File: src/rtl/instr_mem_loader.sv
// Byte-serial program loader: length-prefixed little-endian image -> 32-bit instruction memory writes.
// Optional trailing XOR checksum byte enabled by defining LOADER_CHECKSUM_EN.
module instr_mem_loader #(
    parameter int DATA_WIDTH        = 32,
    parameter int INSTR_MEM_DEPTH   = 256,
    localparam int ADDR_WIDTH       = $clog2(INSTR_MEM_DEPTH)
) (
    input  logic                  i_clk,
    input  logic                  i_reset,
    input  logic                  i_restart,
    input  logic [7:0]            i_rx_data,
    input  logic                  i_rx_valid,
    output logic                  o_rx_ready,
    output logic                  o_imem_we,
    output logic [ADDR_WIDTH-1:0] o_imem_addr,
    output logic [DATA_WIDTH-1:0] o_imem_wdata,
    output logic                  o_cpu_reset_n,
    output logic                  o_load_done,
    output logic                  o_load_err
);

    localparam int MAX_WORDS = INSTR_MEM_DEPTH / 4;
    localparam int WIDX_W    = ADDR_WIDTH - 2;

    typedef enum logic [2:0] {
        S_LEN0,
        S_LEN1,
        S_DATA,
        S_WRITE,
`ifdef LOADER_CHECKSUM_EN
        S_CSUM,
`endif
        S_DONE,
        S_ERR
    } state_t;

    // State entered once the last word (or an empty image) has been written.
`ifdef LOADER_CHECKSUM_EN
    localparam state_t S_FINAL = S_CSUM;
`else
    localparam state_t S_FINAL = S_DONE;
`endif

    state_t              state, state_next;
    logic [15:0]         n_words;
    logic [1:0]          byte_cnt;
    logic [WIDX_W-1:0]   word_idx;
    logic [DATA_WIDTH-1:0] word_buf;
    logic                rx_ready;
    logic                accept;
    logic [15:0]         len_full;
    logic                last_word;
`ifdef LOADER_CHECKSUM_EN
    logic [7:0]          csum;
`endif

    assign accept    = i_rx_valid && rx_ready;
    assign len_full  = {i_rx_data, n_words[7:0]};
    assign last_word = (16'(word_idx) == (n_words - 16'd1));

    // NOTE: every output of this block gets a default first so no latch is inferred.
    always_comb begin
        state_next = state;
        rx_ready   = 1'b0;
        unique case (state)
            S_LEN0, S_LEN1, S_DATA: rx_ready = 1'b1;
`ifdef LOADER_CHECKSUM_EN
            S_CSUM:                 rx_ready = 1'b1;
`endif
            default:                rx_ready = 1'b0;
        endcase

        if (i_restart) begin
            state_next = S_LEN0;
        end else begin
            unique case (state)
                S_LEN0: if (accept) state_next = S_LEN1;
                S_LEN1: begin
                    if (accept) begin
                        if (len_full == 16'd0)                  state_next = S_FINAL;
                        else if (len_full > 16'(MAX_WORDS))     state_next = S_ERR;
                        else                                    state_next = S_DATA;
                    end
                end
                S_DATA:  if (accept && byte_cnt == 2'd3) state_next = S_WRITE;
                S_WRITE: state_next = last_word ? S_FINAL : S_DATA;
`ifdef LOADER_CHECKSUM_EN
                S_CSUM:  if (accept) state_next = (i_rx_data == csum) ? S_DONE : S_ERR;
`endif
                default: state_next = state;
            endcase
        end
    end

    // NOTE: sequential state uses non-blocking assignments so every register samples pre-edge values.
    always_ff @(posedge i_clk or posedge i_reset) begin
        if (i_reset) state <= S_LEN0;
        else         state <= state_next;
    end

    always_ff @(posedge i_clk or posedge i_reset) begin
        if (i_reset) begin
            n_words  <= '0;
            byte_cnt <= '0;
            word_idx <= '0;
            word_buf <= '0;
`ifdef LOADER_CHECKSUM_EN
            csum     <= '0;
`endif
        end else if (i_restart) begin
            // Restart takes priority over a byte handshake in the same cycle.
            n_words  <= '0;
            byte_cnt <= '0;
            word_idx <= '0;
            word_buf <= '0;
`ifdef LOADER_CHECKSUM_EN
            csum     <= '0;
`endif
        end else begin
            if (accept) begin
                unique case (state)
                    S_LEN0: n_words[7:0]  <= i_rx_data;
                    S_LEN1: n_words[15:8] <= i_rx_data;
                    S_DATA: begin
                        word_buf[8*byte_cnt +: 8] <= i_rx_data;
                        byte_cnt                  <= byte_cnt + 2'd1;
                    end
                    default: ;
                endcase
`ifdef LOADER_CHECKSUM_EN
                if (state != S_CSUM) csum <= csum ^ i_rx_data;
`endif
            end
            if (state == S_WRITE) word_idx <= word_idx + 1'b1;
        end
    end

    assign o_rx_ready    = rx_ready;
    assign o_imem_we     = (state == S_WRITE);
    assign o_imem_addr   = {word_idx, 2'b00};
    assign o_imem_wdata  = word_buf;
    assign o_cpu_reset_n = (state == S_DONE);
    assign o_load_done   = (state == S_DONE);
    assign o_load_err    = (state == S_ERR);

endmodule

File: config.mk
export PLATFORM = asap7
export DESIGN_NAME = instr_mem_loader
export DESIGN_NICKNAME = d
export VERILOG_FILES = /design/src/rtl/instr_mem_loader.sv
export SDC_FILE = /design/constraint.sdc
export NUM_CORES = 1
export LEC_CHECK = 0
export ABC_AREA = 1
export BUFFER_PORTS_ARGS = -buffer_cell BUFx4_ASAP7_75t_R
export CAP_MARGIN = 0
export CORE_ASPECT_RATIO = 0.75
export CORE_MARGIN = 1
export CORE_UTILIZATION = 52
export CORNER = WC
export CTS_CLUSTER_DIAMETER = 15
export DETAILED_ROUTE_END_ITERATION = 12
export MAX_ROUTING_LAYER = M5
export PLACE_DENSITY = 0.74
export REMOVE_ABC_BUFFERS = 1
export SLEW_MARGIN = 20
export SYNTH_ARGS = -nofsm -noshare
export SYNTH_HDL_FRONTEND = slang
export SYNTH_SLANG_ARGS = --single-unit
export TNS_END_PERCENT = 5
File: constraint.sdc
# times in ps, capacitances in fF
create_clock -name i_clk -period 440 [get_ports i_clk]
set_input_delay 66 -clock i_clk [delete_from_list [all_inputs] [get_ports i_clk]]
set_output_delay 66 -clock i_clk [all_outputs]
set_load 1 [all_outputs]
==> results.json, run 1 <==
{
  "via_per_inst": 6.352,
  "wl_um": 984,
  "fin_area_um2": 60.49,
  "holdBufCountCts": 0,
  "htree_levels": 3,
  "r2r_start": "n_words[0]$_DFFE_PP0P_",
  "skew_ps": 5.592,
  "swShare_pct": 35.77,
  "crit_path_start": "n_words[0]$_DFFE_PP0P_",
  "total_power_uw": 238.6,
  "ys_seq_area_share_pct": 45.45,
  "power.density_nw_per_um2": 3944,
  "clkPwrFrac_pct": 42.4,
  "status": "finished clean",
  "grt_pass1_wl_um": 1591,
  "power_frac_comb_pct": 24.8,
  "postLayoutCoreUtil_pct": 66.81,
  "design.die.area_um2": 137.9,
  "ir_drop_mv": 2.945,
  "ys_async_sr_fraction_pct": 100.0,
  "grt_remaining_overflow": 0,
  "netlist_area_um2": 49.21,
  "ys_ff_latch": 59,
  "p_sw_uw": 85.33,
  "crit_top_cell": "NAND2x2",
  "detailedPlacementHpwl_um": 766.4,
  "holdCritPathClass": "in -> async",
  "relSlewSlack_pct": 54.09,
  "pre_cts_slack_ps": 8.289,
  "rsz0062_at_grt": "false",
  "grt_pass1_vias": 3304,
  "cts.sinks": 59,
  "rows": 30,
  "critPathLaunchType": "register",
  "ys_types": 28,
  "clk_latency_ps": 89,
  "synthTopCellsByArea": "DFFASRHQNx1, INVx1, NOR2x1",
  "worst_pin_slew_ps": 146.9,
  "final.min_clock_period_ps": 426.2,
  "initial_utilization_pct": 54.35,
  "root_buffer": "BUFx4",
  "syn_area_per_cell_um2": 0.1348,
  "area_delta_synth_final_pct": 22.93,
  "crit_path_end_kind": "register",
  "clock_path_buffers": 2,
  "place.port_buffers": 54,
  "cpPeakStageDelay_ps": 113,
  "die_y_um": 10.42,
  "drv_cap": 0,
  "yosysTopAreaCell": "DFFASRHQNx1",
  "crit_fanout": 6,
  "avgRoutedWirePerCell_um": 1.796,
  "n_antenna_cell": 0,
  "p_leak_nw": 691.0,
  "gp_congestion": 0.6058,
  "yosysWarnings": 1,
  "tns_ps": 0,
  "cts_tree": "done",
  "setup_viol": 0,
  "antenna_left": 0,
  "synth_top_area_share_pct": 45.45,
  "hold_viol": 0,
  "grt_max_degree": 40,
  "place_inst": 530,
  "numCtsBuffers": 9,
  "grt_use_m3_pct": 16.92,
  "synth_top_flop_cell": "DFFASRHQNx1",
  "top_usage_layer": "M2",
  "worst_path_max_delay_cell": "DFFASRHQNx1",
  "synthAdderAreaFrac_pct": 0,
  "core_area_um2": 90.54,
  "p_seq_share_pct": 32.8,
  "drive_above_1_share_pct": 28.69,
  "n_fill_cell": 506,
  "timing.final.ws_setup_ps": 13.77,
  "intPower_uw": 152.5,
  "synth_compound_area_share_pct": 19.50,
  "num_vias": 3481,
  "critPathKind": "reg -> reg",
  "path_clk_slew_ps": 31,
  "groute.usage.overall_pct": 11.79,
  "final_cells": 548,
  "m2_usage_pct": 22.42,
  "firstDrtPassIters": 2,
  "crit_chain": "NAND2x2, NOR2x2, NAND2x2, OR2x2, NAND2x2, NOR2x2, INVx2, NOR2x1, AOI21x1, OAI21x1",
  "synthCells": 365,
  "synth_common_cells": "INVx1, DFFASRHQNx1, NOR2x1",
  "drt_iter0_markers": 104,
  "die_w_um": 13.23,
  "synth-simple-area-share_pct": 22.73,
  "ios": 57,
  "arrival_ps": 484,
  "period_share_pct": 96.87,
  "synth_xor_area_share_pct": 0.3259,
  "drc": 0,
  "synth_comb_area_leader": "simple AND/OR/NAND/NOR gates",
  "slew_viol_final": 0,
  "placed_cell_area_um2": 58.32,
  "grt_use_m4_pct": 2.800,
  "hold_ws_ps": 4.458,
  "nets": 495,
  "crit_required_ps": 498,
  "max_freq_ghz": 2.346,
  "yosys.cell_count.top_type": "INVx1"
}
final cells by class:
cell class	instances	area [um^2]	area share [%]
multi-input cells	197	21.05	34.80
clock inverters	2	0.1750	0.2892
well taps	60	1.750	2.892
inverters	78	3.514	5.809
clock buffers	14	1.677	2.772
repair buffers	77	7.290	12.05
flip-flops and latches	59	22.37	36.97
tie cells	61	2.668	4.411
power groups by stage:
stage	clock network [mW]	logic, mW	registers (mW)
2_1_floorplan	0	0.0450	0.0810
3_3_place_gp	0	0.0574	0.0804
3_5_place_dp	0	0.0580	0.0805
4_1_cts	0.102	0.0587	0.0783
5_1_grt	0.106	0.0623	0.0785
6_report	0.101	0.0591	0.0783
flip-flops by register name, summed over array words and instances, names as in the netlist:
name / count
byte_cnt: 2
n_words: 16
state: 3
word_idx: 6
o_imem_wdata: 32
worst max-delay path: cells and delay by family, from the launching register on:
kind            cells  cell delay, ps
compound gates      2              36
flops               1             113
simple gates        7             228
buf+inv             1              14
what timing repair did:
item / in CTS / in global routing
setup buffers: 2 / 0
setup endpoints to repair: 1 / 19
resized for setup: 1 / 5
path summary, 6_finish.rpt:
| check | endpoint | slack [ps] | cells after the start |
|---|---|---|---|
| worst max-delay path | state[2]$_DFFE_PP0P_ | 14 | 10 |
| worst min register to register | o_imem_wdata[8]$_DFFE_PP0P_ | 99 | 2 |
| max in group asynchronous | word_idx[2]$_DFFE_PP0P_ | 315 | 3 |
| min in group i_clk | word_idx[2]$_DFFE_PP0P_ | 24 | 3 |
| worst max register to register | state[2]$_DFFE_PP0P_ | 14 | 10 |
| worst min-delay path | o_imem_wdata[17]$_DFFE_PP0P_ | 4 | 2 |
layout by cell type, fill, tap and decap left out:
cell,instances
AO32x1,16
OAI21x1,12
INVx1,72
BUFx6f,1
AO22x1,16
AOI221x1,1
AOI21x1,12
TIEHIx1,59
OR3x1,2
AND3x1,19
BUFx2,22
NOR2x1,24
AND2x2,18
TIELOx1,2
NOR2x2,7
AO21x1,21
NAND3x1,6
OA21x2,6
BUFx4,63
BUFx10,3
AND4x1,3
BUFx3,2
INVx2,5
NOR3x1,4
AOI211x1,1
INVx4,2
DFFASRHQNx1,59
NAND2x2,7
XNOR2x2,1
OR2x2,2
NAND2x1,19
INVx3,1
routing by layer:
metal | vias to the layer above | wire length, um | share of wire (%)
M1 | 1337 | - | -
M6 | 0 | 0 | 0
M7 | - | 0 | 0
M5 | 0 | 31 | 3.2
M3 | 221 | 458 | 47
M2 | 1877 | 390 | 40
M4 | 46 | 103 | 10
cells by family (layout without fill, tap and decap cells):
| logic type | after synthesis | after routing |
|---|---|---|
| AO/OA/AOI/OAI | 85 | 85 |
| XOR/XNOR | 1 | 1 |
| buffers and inverters | 107 | 171 |
| flip-flops | 59 | 59 |
| other | 2 | 61 |
| AND/OR/NAND/NOR | 111 | 111 |
Power figures use the tool's default switching activity.
==> run 2, diff against run 1 <==
--- a/config.mk
+++ b/config.mk
@@ -10,12 +10,12 @@
 export CAP_MARGIN = 0
 export CORE_ASPECT_RATIO = 0.75
 export CORE_MARGIN = 1
-export CORE_UTILIZATION = 52
+export CORE_UTILIZATION = 38
 export CORNER = WC
 export CTS_CLUSTER_DIAMETER = 15
 export DETAILED_ROUTE_END_ITERATION = 12
 export MAX_ROUTING_LAYER = M5
-export PLACE_DENSITY = 0.74
+export PLACE_DENSITY = 0.57
 export REMOVE_ABC_BUFFERS = 1
 export SLEW_MARGIN = 20
 export SYNTH_ARGS = -nofsm -noshare
==> run 2 against run 1 <==
Effect of this change:
- total power decreased by 3.5%
- critical path depth decreased by 7
- hold slack improved by 19 ps
- sequential share of layout area decreased by 0.16 points
- sequential cell count unchanged
- count of clock-buffer cells in the layout decreased by 3
- via count increased by 0.75%
- final cell count increased by 2.7%
- core utilization decreased by 19 points
- register-to-register slack got worse by 3 ps
- largest cell class unchanged
==> results.json, run 2 (synthesized netlist as in run 1, its figures left out) <==
{
  "status": "finished clean",
  "p_leak_nw": 690.7,
  "rows": 36,
  "die_w_um": 15.14,
  "worst_pin_slew_ps": 120.2,
  "rsz0062_at_grt": "true",
  "critPathKind": "reg -> out",
  "r2r_slack_ps": 11,
  "cts.sinks": 59,
  "layout_common_cells": "INVx1, BUFx4, DFFASRHQNx1, TIEHIx1, NOR2x1",
  "pre_cts_slack_ps": 0.8467,
  "slew_viol_final": 0,
  "postLayoutCoreUtil_pct": 47.83,
  "n_antenna_cell": 0,
  "drt_iter0_markers": 71,
  "htree_levels": 3,
  "cts_tree": "done",
  "grt_remaining_overflow": 0,
  "path_clk_slew_ps": 35,
  "final_common_cell": "INVx1",
  "grt_pass1_wl_um": 1649,
  "hold_ws_ps": 23.44,
  "nets": 498,
  "crit_fanout": 7,
  "gp_congestion": 0.5717,
  "clock_path_buffers": 2,
  "num_vias": 3507,
  "crit_required_ps": 374,
  "critPathLaunchType": "register",
  "wl_um": 1056,
  "relSlewSlack_pct": 62.44,
  "setup_viol": 0,
  "power.density_nw_per_um2": 3790,
  "antenna_left": 0,
  "groute.usage.overall_pct": 9.628,
  "ios": 57,
  "ir_drop_mv": 1.247,
  "drc": 0,
  "timing.final.ws_setup_ps": 6.909,
  "clk_latency_ps": 91,
  "place.port_buffers": 54,
  "crit_path_start": "state[2]$_DFFE_PP0P_",
  "r2r_start": "n_words[0]$_DFFE_PP0P_",
  "core_area_um2": 127.0,
  "arrival_ps": 367,
  "root_buffer": "BUFx4",
  "area_delta_synth_final_pct": 23.47,
  "detailedPlacementHpwl_um": 807.3,
  "final.min_clock_period_ps": 433.1,
  "avgRoutedWirePerCell_um": 1.876,
  "grt_pass1_vias": 3279,
  "largest_reg_flops": 32,
  "period_share_pct": 98.43,
  "design.die.area_um2": 179.5,
  "grt_max_degree": 41,
  "die_y_um": 11.85,
  "hold_viol": 0,
  "via_per_inst": 6.229,
  "firstDrtPassIters": 3,
  "initial_utilization_pct": 38.74,
  "drv_cap": 0,
  "numCtsBuffers": 9,
  "skew_ps": 5.726,
  "crit_path_end_kind": "output port",
  "max_freq_ghz": 2.309,
  "holdCritPathClass": "in -> async",
  "drive_above_1_share_pct": 29.12,
  "total_power_uw": 230.2
}
-- run 2: changes by cell type in the layout (fill, tap and decap cells not counted), sizes merged --
| cell | previous run | this run |
|---|---|---|
| INV | 80 | 83 |
-- run 2: critical path, cell delays in order, from the launching register on --
cell         delay (ps)
DFFASRHQNx1         121
AND3x2               67
BUFx3                45
BUFx4                42
-- run 2: timing repair --
action,CTS,global route
gates resized for setup,3,3
endpoints found under the setup margin,2,6
pin swaps,0,1
hold endpoints to repair,0,8
hold buffers,0,1
setup buffers,1,2
-- run 2: metrics by stage --
stage / cells / instance area [um^2] / setup TNS, ps
CTS: 560 / 60.49 / 0
global route: 563 / 60.75 / -8.874
detailed placement: 543 / 58.74 / 0
global placement: 543 / 58.74 / 0
floorplan: 395 / 49.43 / -8.076
finish: 563 / 60.75 / 0
-- run 2: path summary, 6_finish.rpt --
kind,to,cells after the start
max in group asynchronous,n_words[6]$_DFFE_PP0P_,4
worst min-delay path,o_imem_wdata[17]$_DFFE_PP0P_,3
worst max-delay path,o_imem_we,3
min in group i_clk,byte_cnt[0]$_DFFE_PP0P_,2
worst min register to register,o_imem_wdata[15]$_DFFE_PP0P_,2
worst max register to register,state[2]$_DFFE_PP0P_,11
-- run 2: area by class of cell --
cell class | count | area [um^2]
sequential | 59 | 22.37
timing repair buffer | 80 | 7.509
multi-input combinational | 197 | 20.97
inverter | 78 | 3.514
fill | 695 | 66.27
clock buffer | 11 | 1.196
clock inverter | 5 | 0.4374
tie | 61 | 2.668
tap | 72 | 2.100
-- run 2: per-layer routing --
layer  global-route usage [%]  routed length, um  share of wire, %
M7                          -                  0                 0
M6                          -                  0                 0
M5                      2.418                 48               4.5
M4                      2.168                 61               5.8
M3                      13.87                491                46
M2                      17.81                454                43
-- run 2: where the power goes --
group | switching [mW] | total [mW] | internal [mW]
sequential | 0.00332 | 0.0784 | 0.0750
combinational | 0.0369 | 0.0591 | 0.0216
clock | 0.0502 | 0.0927 | 0.0426
==> run 3, diff against run 2 <==
--- a/config.mk
+++ b/config.mk
@@ -6,16 +6,16 @@
 export NUM_CORES = 1
 export LEC_CHECK = 0
 export ABC_AREA = 1
-export BUFFER_PORTS_ARGS = -buffer_cell BUFx4_ASAP7_75t_R
+export BUFFER_PORTS_ARGS = -buffer_cell BUFx2_ASAP7_75t_R
 export CAP_MARGIN = 0
 export CORE_ASPECT_RATIO = 0.75
 export CORE_MARGIN = 1
-export CORE_UTILIZATION = 38
+export CORE_UTILIZATION = 52
 export CORNER = WC
 export CTS_CLUSTER_DIAMETER = 15
 export DETAILED_ROUTE_END_ITERATION = 12
 export MAX_ROUTING_LAYER = M5
-export PLACE_DENSITY = 0.57
+export PLACE_DENSITY = 0.74
 export REMOVE_ABC_BUFFERS = 1
 export SLEW_MARGIN = 20
 export SYNTH_ARGS = -nofsm -noshare
==> run 3 against run 2 <==
Effect of this change:
- hold slack worse by 14 ps
- die area down 23%
- non-clock buffer count shrank 3
- combinational power decreased by 1%
- total power up 3.8%
- sequential cell count did not move
- critical path depth unchanged
- core utilization rose by 17 points
- setup slack improved by 7.0 ps
- first-iteration DRC count rose by 2.8%
- sequential share of layout area is 1.2 points higher
- critical endpoint is now o_cpu_reset_n
- highest routed layer unchanged
==> results.json, run 3 (synthesized netlist as in run 1, its figures left out) <==
{
  "m4_length_um": 107,
  "grt_max_degree": 35,
  "grt_pass1_vias": 3271,
  "rows": 30,
  "final_common_cell": "BUFx2",
  "critPathLaunchType": "register",
  "power.density_nw_per_um2": 4060,
  "ios": 57,
  "setup_viol": 0,
  "grt_remaining_overflow": 0,
  "nets": 495,
  "die_y_um": 10.42,
  "crit_fanout": 6,
  "hold_viol": 0,
  "gp_congestion": 0.5920,
  "relSlewSlack_pct": 49.78,
  "p_leak_nw": 601.7,
  "arrival_ps": 360,
  "antenna_left": 0,
  "crit_chain": "INVx1, AND3x1, BUFx2",
  "worst_pin_slew_ps": 160.7,
  "cts.sinks": 59,
  "holdCritPathClass": "in -> async",
  "cts_tree": "done",
  "cpPeakStageDelay_ps": 122,
  "place.port_buffers": 54,
  "drive_above_1_share_pct": 28.48,
  "groute.usage.overall_pct": 11.96,
  "root_buffer": "BUFx4",
  "ir_drop_mv": 2.207,
  "drc": 0,
  "worst_path_max_delay_cell": "DFFASRHQNx1",
  "dr_wl_m3_um": 475,
  "tns_ps": 0,
  "htree_levels": 3,
  "holdBufCountCts": 0,
  "placed_cell_area_um2": 56.75,
  "final.min_clock_period_ps": 426.1,
  "avgRoutedWirePerCell_um": 1.818,
  "core_area_um2": 90.54,
  "wl_m2_um": 375,
  "max_freq_ghz": 2.347,
  "skew_ps": 5.103,
  "num_vias": 3489,
  "crit_path_end_kind": "output port",
  "critPathKind": "reg -> out",
  "drv_cap": 0,
  "numCtsBuffers": 9,
  "die_w_um": 13.23,
  "total_power_uw": 239.0,
  "status": "finished clean",
  "drt_iter0_markers": 73,
  "crit_required_ps": 374,
  "firstDrtPassIters": 4,
  "detailedPlacementHpwl_um": 778.1,
  "wl_um": 996,
  "via_per_inst": 6.367,
  "area_delta_synth_final_pct": 19.64,
  "design.die.area_um2": 137.9,
  "initial_utilization_pct": 54.35,
  "clock_path_buffers": 2,
  "n_antenna_cell": 0,
  "largest_reg_flops": 32,
  "period_share_pct": 96.83,
  "rsz0062_at_grt": "true",
  "fin_area_um2": 58.87,
  "clk_latency_ps": 90,
  "slew_viol_final": 0,
  "path_clk_slew_ps": 31,
  "layout_common_cells": "BUFx2, INVx1, DFFASRHQNx1, TIEHIx1, NOR2x1",
  "grt_pass1_wl_um": 1607
}
-- run 3: repair_timing --
| action | 4_1_cts | 5_1_grt |
|---|---|---|
| setup buffers | 1 | 1 |
| resized for setup | 1 | 5 |
| endpoints found under the setup margin | 1 | 3 |
| pin swaps | 0 | 3 |
-- run 3: power by group --
part | switching (mW) | internal, mW | leakage, nW
Sequential | 0.00335 | 0.0751 | 110
Combinational | 0.0374 | 0.0207 | 460
Clock | 0.0459 | 0.0561 | 32.3
-- run 3: through the flow --
step                setup slack (ps)  hold WS [ps]  utilization (%)  std cells
floorplan                     -8.076         61.60                -        395
global placement               12.48         99.10            62.67        530
detailed placement             3.572         99.15            62.67        530
CTS                            2.171         10.75            64.81        547
global route                  -3.194         7.964            65.02        548
finish                         13.93         9.892            65.02        548
-- run 3: final cells by class --
class	count	area, um^2
Clock inverter	2	0.1750
Inverter	78	3.499
Clock buffer	14	1.677
Fill cell	512	31.67
Tie cell	61	2.668
Multi-Input combinational cell	197	21.01
Timing Repair Buffer	77	5.730
Sequential cell	59	22.37
Tap cell	60	1.750
-- run 3: critical path: cells and delay by family (launching register included) --
kind	cells	cell delay, ps
AND/OR/NAND/NOR	1	55
buffers and inverters	2	91
flip-flops	1	122
-- run 3: per-layer routing --
metal / global-route usage (%) / vias up / share of wire, %
M7: - / - / 0
M6: - / 0 / 0
M5: 2.833 / 0 / 3.7
M4: 3.371 / 47 / 11
M3: 17.34 / 227 / 48
M2: 21.66 / 1878 / 38
M1: - / 1337 / -
-- run 3: path summary, 6_finish.rpt --
path | from | endpoint | slack, ps | cells after the start
setup / recovery | state[2]$_DFFE_PP0P_ | o_cpu_reset_n | 14 | 3
hold / removal | i_reset | o_imem_wdata[20]$_DFFE_PP0P_ | 10 | 2
setup reg to reg | n_words[1]$_DFFE_PP0P_ | state[2]$_DFFE_PP0P_ | 16 | 11
hold reg to reg | o_imem_wdata[8]$_DFFE_PP0P_ | o_imem_wdata[8]$_DFFE_PP0P_ | 98 | 2
max in group asynchronous | i_reset | state[1]$_DFFE_PP0P_ | 301 | 3
min in group i_clk | i_rx_data[2] | n_words[10]$_DFFE_PP0P_ | 38 | 4
